$ cat src/rtl/ce_divider_bank_pkg.sv
// Shared constants for the clock-enable divider bank.
package ce_divider_bank_pkg;

  localparam int unsigned DEF_WIDTH = 25;
  localparam int unsigned DEF_DIV   = 20000000;
  localparam int unsigned MAX_CH    = 8;

endpackage

$ cat src/rtl/ce_divider_bank_if.sv
// Control/status bundle of the divider bank: enable, clear, terminal-count load, CE outputs.
interface ce_divider_bank_if
  import ce_divider_bank_pkg::*;
#(
  parameter int unsigned CH    = 2,
  parameter int unsigned WIDTH = DEF_WIDTH
);

  logic             en;
  logic             sync_clr;
  logic [CH-1:0]    load;
  logic [WIDTH-1:0] div_in;
  logic [CH-1:0]    ce_pulse;
  logic [CH-1:0]    ce_toggle;

  modport master (
    output en, sync_clr, load, div_in,
    input  ce_pulse, ce_toggle
  );

  modport slave (
    input  en, sync_clr, load, div_in,
    output ce_pulse, ce_toggle
  );

endinterface

$ cat src/rtl/ce_divider_channel.sv
// One divider channel: counter Q, terminal count T, registered CE pulse and optional toggle.
// Toggle flop is built only when CE_DIVIDER_TOGGLE_EN is defined; otherwise ce_toggle is tied low.
module ce_divider_channel
  import ce_divider_bank_pkg::*;
#(
  parameter int unsigned WIDTH       = DEF_WIDTH,
  parameter int unsigned DEFAULT_DIV = DEF_DIV
) (
  input  logic             clk,
  input  logic             rst_n,
  input  logic             sync_clr,
  input  logic             load,
  input  logic [WIDTH-1:0] div_in,
  input  logic             adv,
  output logic             term,
  output logic             ce_pulse,
  output logic             ce_toggle
);

  localparam logic [WIDTH-1:0] T_RST = WIDTH'(DEFAULT_DIV);

  logic [WIDTH-1:0] q;
  logic [WIDTH-1:0] t;
  logic             hit;

  assign hit  = adv && (q == t);
  // A clear or load in the terminal cycle swallows the event, so the next stage must not see it.
  assign term = hit && !load && !sync_clr;

  always_ff @(posedge clk or negedge rst_n) begin
    if (!rst_n) begin
      q        <= '0;
      t        <= T_RST;
      ce_pulse <= 1'b0;
    end else if (sync_clr) begin
      q        <= '0;
      ce_pulse <= 1'b0;
    end else if (load) begin
      t        <= div_in;
      q        <= '0;
      ce_pulse <= 1'b0;
    end else if (hit) begin
      q        <= '0;
      ce_pulse <= 1'b1;
    end else if (adv) begin
      q        <= q + WIDTH'(1);
      ce_pulse <= 1'b0;
    end else begin
      ce_pulse <= 1'b0;
    end
  end

`ifdef CE_DIVIDER_TOGGLE_EN
  always_ff @(posedge clk or negedge rst_n) begin
    if (!rst_n) begin
      ce_toggle <= 1'b0;
    end else if (sync_clr) begin
      ce_toggle <= 1'b0;
    end else if (term) begin
      ce_toggle <= ~ce_toggle;
    end
  end
`else
  assign ce_toggle = 1'b0;
`endif

endmodule

$ cat src/rtl/ce_divider_bank.sv
// Bank of CH clock-enable dividers, optionally cascaded as a prescaler chain.
// Toggle outputs depend on CE_DIVIDER_TOGGLE_EN (see ce_divider_channel).
module ce_divider_bank
  import ce_divider_bank_pkg::*;
#(
  parameter int unsigned CH          = 2,
  parameter int unsigned WIDTH       = DEF_WIDTH,
  parameter int unsigned DEFAULT_DIV = DEF_DIV,
  parameter int unsigned CASCADE     = 0
) (
  input  logic               clk,
  input  logic               rst_n,
  ce_divider_bank_if.slave   bus
);

  logic [CH-1:0] pulse;
  logic [CH-1:0] toggle;
  logic [CH-1:0] term_vec;
  logic          unused_term;

  for (genvar i = 0; i < CH; i++) begin : g_ch
    logic adv_i;
    logic term_i;

    // Per-scope adv/term keep the cascade chain free of a self-referencing vector.
    if (i == 0 || CASCADE == 0) begin : g_adv
      assign adv_i = bus.en;
    end else begin : g_adv
      assign adv_i = bus.en && g_ch[i-1].term_i;
    end

    ce_divider_channel #(
      .WIDTH       (WIDTH),
      .DEFAULT_DIV (DEFAULT_DIV)
    ) u_channel (
      .clk       (clk),
      .rst_n     (rst_n),
      .sync_clr  (bus.sync_clr),
      .load      (bus.load[i]),
      .div_in    (bus.div_in),
      .adv       (adv_i),
      .term      (term_i),
      .ce_pulse  (pulse[i]),
      .ce_toggle (toggle[i])
    );

    assign term_vec[i] = term_i;
  end

  assign unused_term   = ^term_vec;
  assign bus.ce_pulse  = pulse;
  assign bus.ce_toggle = toggle;

endmodule

$ cat src/flat_wrapper.sv
// flat-port wrapper written by rule: the top's interface ports become plain ports
module ce_divider_bank_flat import ce_divider_bank_pkg::*;
#(
  parameter int unsigned CH          = 2,
  parameter int unsigned WIDTH       = DEF_WIDTH,
  parameter int unsigned DEFAULT_DIV = DEF_DIV,
  parameter int unsigned CASCADE     = 0
)
  (clk, rst_n, bus_en, bus_sync_clr, bus_load, bus_div_in, bus_ce_pulse, bus_ce_toggle);
  ce_divider_bank_if #(.CH(CH), .WIDTH(WIDTH)) bus_i ();
  input  logic clk;
  input  logic rst_n;
  input wire logic [$bits(bus_i.en)-1:0] bus_en;
  input wire logic [$bits(bus_i.sync_clr)-1:0] bus_sync_clr;
  input wire logic [$bits(bus_i.load)-1:0] bus_load;
  input wire logic [$bits(bus_i.div_in)-1:0] bus_div_in;
  output wire logic [$bits(bus_i.ce_pulse)-1:0] bus_ce_pulse;
  output wire logic [$bits(bus_i.ce_toggle)-1:0] bus_ce_toggle;
  assign bus_i.en = bus_en;
  assign bus_i.sync_clr = bus_sync_clr;
  assign bus_i.load = bus_load;
  assign bus_i.div_in = bus_div_in;
  assign bus_ce_pulse = bus_i.ce_pulse;
  assign bus_ce_toggle = bus_i.ce_toggle;
  ce_divider_bank #(.CH(CH), .WIDTH(WIDTH), .DEFAULT_DIV(DEFAULT_DIV), .CASCADE(CASCADE)) u_core (.clk(clk), .rst_n(rst_n), .bus(bus_i));
endmodule
$ cat config.mk
export PLATFORM = asap7
export DESIGN_NAME = ce_divider_bank_flat
export DESIGN_NICKNAME = d
export VERILOG_FILES = /design/src/rtl/ce_divider_bank_pkg.sv /design/src/rtl/ce_divider_bank_if.sv /design/src/rtl/ce_divider_channel.sv /design/src/rtl/ce_divider_bank.sv /design/src/flat_wrapper.sv
export SDC_FILE = /design/constraint.sdc
export NUM_CORES = 1
export LEC_CHECK = 0
export BUFFER_PORTS_ARGS = -buffer_cell BUFx2_ASAP7_75t_R
export CAP_MARGIN = 30
export CORE_UTILIZATION = 55
export CORNER = TC
export DETAILED_ROUTE_END_ITERATION = 16
export GPL_TIMING_DRIVEN = 0
export PLACE_DENSITY = 0.79
export SETUP_SLACK_MARGIN = 15.0
export SLEW_MARGIN = 30
export SYNTH_ARGS = -nofsm -noshare
export SYNTH_HDL_FRONTEND = slang
export SYNTH_HIERARCHICAL = 1
export SYNTH_MINIMUM_KEEP_SIZE = 0
export SYNTH_SLANG_ARGS = --single-unit
export TNS_END_PERCENT = 5
$ cat constraint.sdc
# times in ps, capacitances in fF
create_clock -name clk -period 315 [get_ports clk]
set_clock_uncertainty 15 [all_clocks]
set_input_delay 31.5 -clock clk [delete_from_list [all_inputs] [get_ports clk]]
set_output_delay 31.5 -clock clk [all_outputs]
set_load 0.5 [all_outputs]
==> results of run 1 <==
## how the worst max path moves through the flow
stage	startpoint	endpoint	slack, ps	depth (start not counted)
after detailed placement	u_core/g_ch[0].u_channel/q[2]	u_core/g_ch[0].u_channel/q[22]	-38	6
after floorplan	u_core/g_ch[0].u_channel/q[2]	u_core/g_ch[0].u_channel/q[22]	-15	6
after CTS	u_core/g_ch[1].u_channel/q[2]	u_core/g_ch[1].u_channel/q[22]	-32	6
after global placement	u_core/g_ch[1].u_channel/q[7]	u_core/g_ch[1].u_channel/q[22]	-34	6
final	u_core/g_ch[1].u_channel/q[2]	u_core/g_ch[1].u_channel/q[23]	-30	6
after global routing	u_core/g_ch[1].u_channel/q[2]	u_core/g_ch[1].u_channel/q[23]	-36	6
## kinds of logic (layout without fill, tap and decap cells)
group | Yosys count | after routing
AND/OR/NAND/NOR | 202 | 202
flip-flops | 102 | 102
AO/OA/AOI/OAI | 78 | 78
buffers and inverters | 76 | 223
XOR/XNOR | 62 | 62
other | 4 | 104
## cell usage after synthesis, types with 4 or more instances
cell type / number / area (um2)
AND3x1: 56 / 4.899
DFFASRHQNx1: 102 / 38.67
OAI21x1: 6 / 0.6998
BUFx2: 20 / 1.458
XNOR2x2: 20 / 3.208
XOR2x1: 4 / 0.6998
NOR2x1: 40 / 3.499
OR3x1: 26 / 2.274
NAND2x1: 14 / 1.225
AO21x1: 48 / 4.199
AO22x1: 16 / 2.100
OR2x2: 8 / 0.6998
OR4x2: 4 / 0.4666
OR4x1: 22 / 2.245
INVx1: 46 / 2.012
BUFx6f: 8 / 1.166
AND4x2: 12 / 1.400
OR5x1: 14 / 1.633
XOR2x2: 38 / 6.094
## worst max-delay path, stage by stage (launching register included)
cell and delay, ps:
DFFASRHQNx1 77, OR4x1 41, OR5x1 65, BUFx3 28, OR5x1 47, XNOR2x2 30, AND3x1 24
## flip-flops by register name, indices dropped and copies added, names as in the netlist
| signal | count |
|---|---|
| u_core/g_ch.u_channel/q | 50 |
| u_core/g_ch.u_channel/t | 50 |
| u_core/g_ch.u_channel/ce_pulse | 2 |
## routing by layer
layer  GRT usage  part of all wire  up-vias
M7             0            0.0012        -
M6             0                 0        2
M1             -                 -     2178
M3        0.2118              0.49      453
M2        0.2669              0.36     3312
M4       0.03464              0.13       28
M5       0.02522             0.019        2
## timing repair
action | 4_1_cts | 5_1_grt
cloned | 1 | 0
resized for setup | 7 | 0
setup buffers | 23 | 2
hold buffers | 64 | 6
endpoints found under the setup margin | 52 | 52
pin swaps | 29 | 21
endpoints found under the hold margin | 111 | 6
## power by group through the flow
| stage | logic [W] | registers [W] | clock network [W] |
|---|---|---|---|
| 2_1_floorplan | 0.0000912 | 0.000309 | 0 |
| 3_3_place_gp | 0.000115 | 0.000313 | 0 |
| 3_5_place_dp | 0.000122 | 0.000313 | 0 |
| 4_1_cts | 0.000137 | 0.000305 | 0.000230 |
| 5_1_grt | 0.000147 | 0.000306 | 0.000241 |
| 6_report | 0.000140 | 0.000305 | 0.000230 |
## area by class of cell
type                    instances  share of cell area
multi-input cells             342              0.3678
plain buffers                  30             0.03475
clock inverters                 3            0.002728
flip-flops and latches        102              0.3808
clock buffers                  13             0.01579
well taps                      88             0.02527
inverters                      46             0.01981
tie cells                     104             0.04480
repair buffers                131              0.1083
## per-stage QoR
stage,util,cell area [um2]
CTS,0.7024,100.9
floorplan,-,85.70
global route,0.7067,101.6
global placement,0.6305,90.60
detailed placement,0.6390,91.82
finish,0.7067,101.6
==> flow_summary.ini, run 1 <==
[drt]
wl_m3_um = 846
firstDrtPassIters = 4
first_iter_violations = 136
drc_errors = 0
ant_nets = 0
vias = 5975
wl_um = 1727
wl_m4_um = 225
routedWlPerCell_um = 2.010
m2Wirelength_um = 621
via_per_inst = 6.956

[clocking]
cts_tree = done
cts_buffers = 9
clock_sinks = 102
insertion_delay_ps = 68
cts_buffer_depth = 2
cts.clk_slew.worst_paths_ps = 30
h-tree-depth = 3
clock-root-buffer = BUFx4

[worst_setup_path]
startpoint_type = flop
path_class = flop to flop
crit_path_end_kind = flop
timing.rr.start = u_core/g_ch[1].u_channel/q[2]
reg2reg_slack_ps = -30
crit_fanout = 5
critPathArrivalTime_ps = 381
critPathRequiredTime_ps = 351
r2r_cells = 6
r2r_end = u_core/g_ch[1].u_channel/q[23]

[cells_and_area]
register_area_um2 = 38.67
final_cell_mix = 120 x BUFx2, 102 x DFFASRHQNx1, 102 x TIEHIx1
fin_nets = 797
drive_above_1_share = 0.3502
final_common_cell = BUFx2
multiInputGateArea_um2 = 37.35
n_antenna_cell = 0
fin_cells = 859
fill_cells = 704
area_growth_syn_to_layout_pct = 25.09

[synthesis]
synth_comb_area_leader = simple AND/OR/NAND/NOR gates
syn_area_um2 = 81.18
ys_seq_area_frac = 0.4763
ys_ff_latch = 102
synthXorXnorAreaFrac = 0.1232
post_synth_fa_ha_maj_area_fraction = 0
synth_cell_type_count = 29
ys.warnings.count = 35
synthSimpleGateAreaFrac = 0.2346
synth_compound_area_frac = 0.1002
async_flop_share = 1.000
ys.flop_type = DFFASRHQNx1
avgSynthCellArea_um2 = 0.1549
synthCells = 524

[pwr]
cellLeakagePower_nw = 76.35
vdd_ir_drop_max_mv = 2.861
p_clk_frac = 0.340
power_frac_seq = 0.452
p_sw_frac = 0.3220
switchingPower_w = 0.0002172
comb_power_share = 0.208
power_w = 0.0006745
power.internal_w = 0.0004572
power.density_nw_per_um2 = 6642

[placement]
dp.cells = 747
dpl.hpwl_um = 1197
gp_congestion = 0.6127
io_buffers = 32
place_ws_ps = -38.20

[floorplan]
core-area_um2 = 143.7
num_rows = 44
io_pins = 35
die_h_um = 14.15
start_util = 0.5649
die-area_um2 = 200.2
dieWidth_um = 14.15

[run_status]
status = finished with violations
violations = setup timing

[timing]
max_freq_mhz = 2898
final.min_clock_period_ps = 345.0
hold_violations = 0
setup-violations-final = 40
fin_hold_ws_ps = 4.173
rsz0062_at_grt = true
tightest_slew_ps = 72.28
maxSlewViolCount = 0
setup-tns-final_ps = -659.0
slew-limit-headroom = 0.7741
fin_crit_sh = 1.095
postLayoutSetupSlackWorst_ps = -30.03

[global_routing]
grt_pass1_wl_um = 2728
overflow = 0
grt_start_max_net_pins = 39
grt_usage = 0.1093
grt_pass1_vias = 5425

[min_path]
hp-start = bus_div_in[16]
holdPathStages = 4
holdPathEnd = u_core/g_ch[1].u_channel/t[16]
hp-class = input pin to flop

[job]
maxCapViolations = 0
(Power assumes the default switching activity.)
==> inputs of run 2 (changes only) <==
- ABC_AREA: unset -> 1
- CELL_PAD_IN_SITES_DETAIL_PLACEMENT: unset -> 0
- CELL_PAD_IN_SITES_GLOBAL_PLACEMENT: unset -> 1
- CORE_UTILIZATION: 55 -> 45
==> run 2 against run 1 <==
Compared with the run above:
- highest routed layer is now M5
- worst hold slack got worse by 1.1 ps
- area after synthesis increased by 26%
- the flow now finishes without violations
- synthesized cell count increased by 46%
- clock power decreased by 4%
- final cell count increased by 34%
- core utilization decreased by 15 points
- final area increased by 23%
- fmax increased by 11%
- via count increased by 26%
- non-clock buffer count increased by 25
- wire length increased by 30%
- register-to-register slack improved by 34 ps
==> flow_summary.ini, run 2 <==
[synthesis]
synthSimpleGateAreaFrac = 0.3655
avgSynthCellArea_um2 = 0.1330
async_flop_share = 1.000
ys.warnings.count = 35
synth_common_cells = 134 x NAND2x1, 104 x NOR2x1, 102 x DFFASRHQNx1
syn_area_um2 = 101.9
synth_top_area_share = 0.3795
synth_compound_area_frac = 0.1168
synth_cell_type_count = 34
yosysMostFrequentCell = NAND2x1
synthCells = 766
ys_ff_latch = 102
ys.flop_type = DFFASRHQNx1
post_synth_fa_ha_maj_area_fraction = 0
ys_seq_area_frac = 0.3795
synth_top_area_cell = DFFASRHQNx1
synthXorXnorAreaFrac = 0.06697
synth_comb_area_leader = simple AND/OR/NAND/NOR gates
synthTopCellsByArea = DFFASRHQNx1 38%, NAND2x1 12%, NOR2x1 8.9%

[clocking]
cts_tree = done
clock_sinks = 102
h-tree-depth = 3
insertion_delay_ps = 69
cts_buffers = 9
cts.clk_slew.worst_paths_ps = 30
cts_buffer_depth = 2
clock-root-buffer = BUFx4

[timing]
hold_violations = 0
final.min_clock_period_ps = 311.1
slew-limit-headroom = 0.6148
maxSlewViolCount = 0
max_freq_mhz = 3215
rsz0062_at_grt = true
postLayoutSetupSlackWorst_ps = 3.947
tightest_slew_ps = 123.3
fin_crit_sh = 0.9875
setup-violations-final = 0

[global_routing]
grt_pass1_vias = 6639
overflow = 0
grt_usage = 0.09677
grt_pass1_wl_um = 3488
grt_start_max_net_pins = 49

[drt]
via_per_inst = 6.523
vias = 7515
first_iter_violations = 193
ant_nets = 0
wl_um = 2247
drc_errors = 0
firstDrtPassIters = 4
routedWlPerCell_um = 1.951

[placement]
place_ws_ps = -33.52
dpl.hpwl_um = 1680
dp.cells = 1010
io_buffers = 32
gp_congestion = 0.5611

[pwr]
power.density_nw_per_um2 = 6357
power_w = 0.0007947
vdd_ir_drop_max_mv = 2.869
cellLeakagePower_nw = 92.62

[cells_and_area]
final_common_cell = NAND2x1
n_antenna_cell = 0
fin_nets = 1068
drive_above_1_share = 0.3167
area_growth_syn_to_layout_pct = 22.70
final_cell_mix = 130 x NAND2x1, 116 x BUFx2, 102 x NOR2x1, 102 x DFFASRHQNx1, 102 x TIEHIx1
fin_cells = 1152
largest_registers = u_core/g_ch.u_channel/q x50, u_core/g_ch.u_channel/t x50, u_core/g_ch.u_channel/ce_pulse x2

[floorplan]
core-area_um2 = 222.9
die-area_um2 = 290.6
dieWidth_um = 17.05
num_rows = 55
die_h_um = 17.05
start_util = 0.4570
io_pins = 35

[worst_setup_path]
slowest_delay_ps = 73
crit_buf_inv = 2
critical_path.most_common_cell = NAND2x1
slowest_stage = DFFASRHQNx1
critical-path-top-delay-family = simple AND/OR/NAND/NOR gates
startpoint_type = flop
path_class = flop to flop
critPathArrivalTime_ps = 345
crit_fanout = 5
path_cells = BUFx3 -> NOR2x2 -> AND2x2 -> NAND2x1 -> NOR2x1 -> INVx1 -> OR3x1 -> NAND2x1 -> AND3x1
critPathRequiredTime_ps = 349
crit_path_end_kind = flop

[min_path]
hp-class = input pin to flop

[job]
maxCapViolations = 0

[run_status]
status = finished, final reports clean
[run 2: cell count changes in the layout (fill, tap and decap cells not counted), moves of 20 or more]
cell	delta
NAND2x1	+116
INVx1	+36
NAND3x1	+20
OA21x2	+36
BUFx3	+34
NOR2x1	+65
[run 2: power breakdown]
group | internal, W | switching, W
clock | 0.0000876 | 0.000132
sequential | 0.000298 | 0.0000333
combinational | 0.000119 | 0.000124
[run 2: cell families (layout without fill, tap and decap cells)]
| group | after synthesis | after routing |
|---|---|---|
| and+or+nand+nor | 382 | 382 |
| buffers and inverters | 128 | 304 |
| AOI/OAI and AO/OA | 108 | 108 |
| DFF | 102 | 102 |
| xor gates and xnor gates | 42 | 42 |
| other | 4 | 104 |
[run 2: worst paths after layout]
check,to,cells after the start,slack [ps],startpoint
max,u_core/g_ch[0].u_channel/q[9],9,4,u_core/g_ch[0].u_channel/q[0]
min,u_core/g_ch[0].u_channel/t[2],4,3,bus_div_in[2]
max reg2reg,u_core/g_ch[0].u_channel/q[9],9,4,u_core/g_ch[0].u_channel/q[0]
min reg2reg,u_core/g_ch[1].u_channel/t[22],2,57,u_core/g_ch[1].u_channel/t[22]
max in group asynchronous,u_core/g_ch[0].u_channel/t[20],5,186,rst_n
min in group asynchronous,u_core/g_ch[1].u_channel/q[21],5,7,rst_n
[run 2: area by class of cell]
class | count | area, um2
Fill cell | 1303 | 97.92
Timing Repair Buffer | 160 | 13.31
Buffer | 26 | 2.420
Sequential cell | 102 | 38.67
Tap cell | 110 | 3.208
Inverter | 102 | 4.811
Clock inverter | 4 | 0.3353
Multi-Input combinational cell | 532 | 56.31
Tie cell | 104 | 4.549
Clock buffer | 12 | 1.400
[run 2: metrics by stage]
| step | cell area [um2] | utilization | hold slack [ps] | TNS (ps) |
|---|---|---|---|---|
| global route | 125.0 | 0.5608 | 0.1198 | -32.59 |
| finish | 125.0 | 0.5608 | 3.044 | 0 |
| global placement | 111.9 | 0.5020 | 45.62 | -1270 |
| detailed placement | 112.7 | 0.5056 | 26.04 | -1044 |
| CTS | 123.8 | 0.5552 | 0.02047 | 0 |
| floorplan | 106.4 | - | -10.17 | 0 |
[run 2: per-layer routing]
metal,vias to the layer above,global-route usage,routed length (um),share of wire
M4,16,0.01657,211,0.094
M2,4239,0.2698,1000,0.45
M3,389,0.1721,1006,0.45
M5,0,0.01873,28,0.012
M1,2871,-,-,-
M6,0,0,0,0
M7,-,0,0,0
[run 2: worst min-delay path, delay by kind of cell]
family / cells / cell delay, ps
AO/OA/AOI/OAI: 1 / 23
buffers and inverters: 3 / 50
[run 2: timing repair]
action / 4_1_cts / 5_1_grt
endpoints found under the hold margin: 121 / 5
pin swaps: 10 / 22
hold buffers: 65 / 4
cloned: 2 / 0
setup endpoints to repair: 50 / 48
setup buffers: 47 / 8
gates resized for setup: 7 / 8
==> inputs of run 3 (changes only) <==
- ABC_AREA: 1 -> unset
- CORE_UTILIZATION: 45 -> 46
- TNS_END_PERCENT: 5 -> 20
==> run 3 against run 2 <==
Compared with the run above:
- the flow now finishes with violations (setup timing)
- via count shrank 20%
- count of clock-buffer cells in the layout grew 1
- sequential power shrank 8.1%
- sequential share of layout area grew 7.0 points
- non-clock buffer count shrank 17
- die area shrank 20%
- wire length shrank 21%
- first-iteration DRC count shrank 37%
==> flow_summary.ini, run 3 (synthesized netlist as in run 1, its figures left out) <==
[drt]
ant_nets = 0
routedWlPerCell_um = 2.018
vias = 5985
firstDrtPassIters = 4
first_iter_violations = 121
drc_errors = 0
wl_um = 1764
via_per_inst = 6.848

[run_status]
violations = setup timing
status = finished with violations

[worst_setup_path]
crit_path_end_kind = flop
critPathArrivalTime_ps = 371
crit_fanout = 4
critPathRequiredTime_ps = 348
reg2reg_slack_ps = -22
startpoint_type = flop
path_class = flop to flop

[clocking]
cts_tree = done
cts.clk_slew.worst_paths_ps = 29
cts_buffer_depth = 2
cts_buffers = 9
insertion_delay_ps = 66
h-tree-depth = 3
clock-root-buffer = BUFx4
clock_sinks = 102

[placement]
gp_congestion = 0.5827
place_ws_ps = -42.40
place_area_um2 = 91.64
dpl.hpwl_um = 1242
dp.cells = 754
io_buffers = 32

[floorplan]
core-area_um2 = 171.5
dieWidth_um = 15.28
start_util = 0.4735
die_h_um = 15.28
die-area_um2 = 233.6
io_pins = 35
num_rows = 48

[timing]
slew-limit-headroom = 0.4688
setup-violations-final = 52
fin_crit_sh = 1.071
final.min_clock_period_ps = 337.5
rsz0062_at_grt = true
max_freq_mhz = 2963
hold_violations = 0
maxSlewViolCount = 0
tightest_slew_ps = 170.0
postLayoutSetupSlackWorst_ps = -22.48

[pwr]
comb_power_share = 0.207
power.density_nw_per_um2 = 6493
p_sw_frac = 0.3203
vdd_ir_drop_max_mv = 2.347
power.internal_w = 0.0004501
cellLeakagePower_nw = 78.01
switchingPower_w = 0.0002121
power_frac_seq = 0.460
p_clk_frac = 0.333

[cells_and_area]
final_cell_mix = 116 x BUFx2, 102 x DFFASRHQNx1, 102 x TIEHIx1
largest_registers = u_core/g_ch.u_channel/q x50, u_core/g_ch.u_channel/t x50, u_core/g_ch.u_channel/ce_pulse x2
drive_above_1_share = 0.3535
fin_nets = 805
design_area_um2 = 102.0
fin_cells = 874
area_growth_syn_to_layout_pct = 25.65
n_antenna_cell = 0
final_common_cell = BUFx2

[job]
maxCapViolations = 0

[min_path]
hp-class = input pin to flop

[global_routing]
grt_pass1_wl_um = 2742
grt_pass1_vias = 5349
grt_start_max_net_pins = 40
overflow = 0
grt_usage = 0.09337
## run 3: cell types whose count changed in the layout (fill, tap and decap cells not counted), moves of 14 or more
cell	before	now
BUFx3	59	35
NOR2x1	102	39
AND2x2	16	2
NOR3x1	16	2
OA21x2	38	2
AO21x1	30	48
NAND3x1	20	0
AO22x1	2	16
OR3x1	8	26
OR4x1	6	22
OR5x1	0	14
NAND2x1	130	14
INVx2	18	0
INVx1	82	46
## run 3: power groups by stage
| stage | logic [W] | registers (W) | clock network [W] |
|---|---|---|---|
| final | 0.000137 | 0.000305 | 0.000221 |
| after global placement | 0.000116 | 0.000313 | 0 |
| after floorplan | 0.0000912 | 0.000309 | 0 |
| after CTS | 0.000135 | 0.000305 | 0.000221 |
| after global routing | 0.000144 | 0.000306 | 0.000231 |
| after detailed placement | 0.000120 | 0.000313 | 0 |
## run 3: cell type report
type	instances	area, um2
inverter	46	2.012
clock inverter	2	0.1604
buffer	30	3.412
timing repair buffer	139	11.59
fill	904	69.46
clock buffer	13	1.575
multi-input combinational	342	37.24
tap	96	2.799
tie	104	4.549
sequential	102	38.67
## run 3: worst paths after layout
check,depth (start not counted),from,end
min,4,bus_div_in[18],u_core/g_ch[1].u_channel/t[18]
min in group asynchronous,5,rst_n,u_core/g_ch[1].u_channel/q[9]
max reg2reg,6,u_core/g_ch[0].u_channel/q[8],u_core/g_ch[0].u_channel/q[23]
max in group asynchronous,5,rst_n,u_core/g_ch[0].u_channel/t[11]
min reg2reg,2,u_core/g_ch[1].u_channel/t[10],u_core/g_ch[1].u_channel/t[10]
max,6,u_core/g_ch[0].u_channel/q[8],u_core/g_ch[0].u_channel/q[23]
## run 3: critical path, stage by stage (launching register included)
cell	delay, ps
DFFASRHQNx1	77
OR3x1	39
OR5x1	62
BUFx3	30
OR5x1	43
XNOR2x2	30
AND3x1	23
## run 3: per-layer routing
metal	vias up	track usage	wire (um)
M6	0	0	0
M4	33	0.01992	161
M5	0	0.02752	39
M3	376	0.1699	824
M1	2195	-	-
M2	3381	0.2441	738
M7	-	0	0
## run 3: repair_timing
action | CTS | global route
setup buffers | 29 | 8
hold endpoints to repair | 90 | 8
pin swaps | 26 | 9
cloned | 1 | 1
hold buffers | 60 | 6
endpoints found under the setup margin | 52 | 52
gates resized for setup | 5 | 3
## run 3: metrics by stage
| stage | util | hold slack (ps) | power, W | setup TNS, ps |
|---|---|---|---|---|
| after detailed placement | 0.5344 | 29.18 | 0.0004331 | -879.6 |
| after CTS | 0.5871 | 0.1554 | 0.0006610 | -603.7 |
| final | 0.5949 | 3.164 | 0.0006623 | -630.0 |
| after global placement | 0.5298 | 43.22 | 0.0004293 | -997.2 |
| after global routing | 0.5949 | 0.2045 | 0.0006818 | -966.8 |
| after floorplan | - | -10.17 | 0.0003997 | -99.45 |
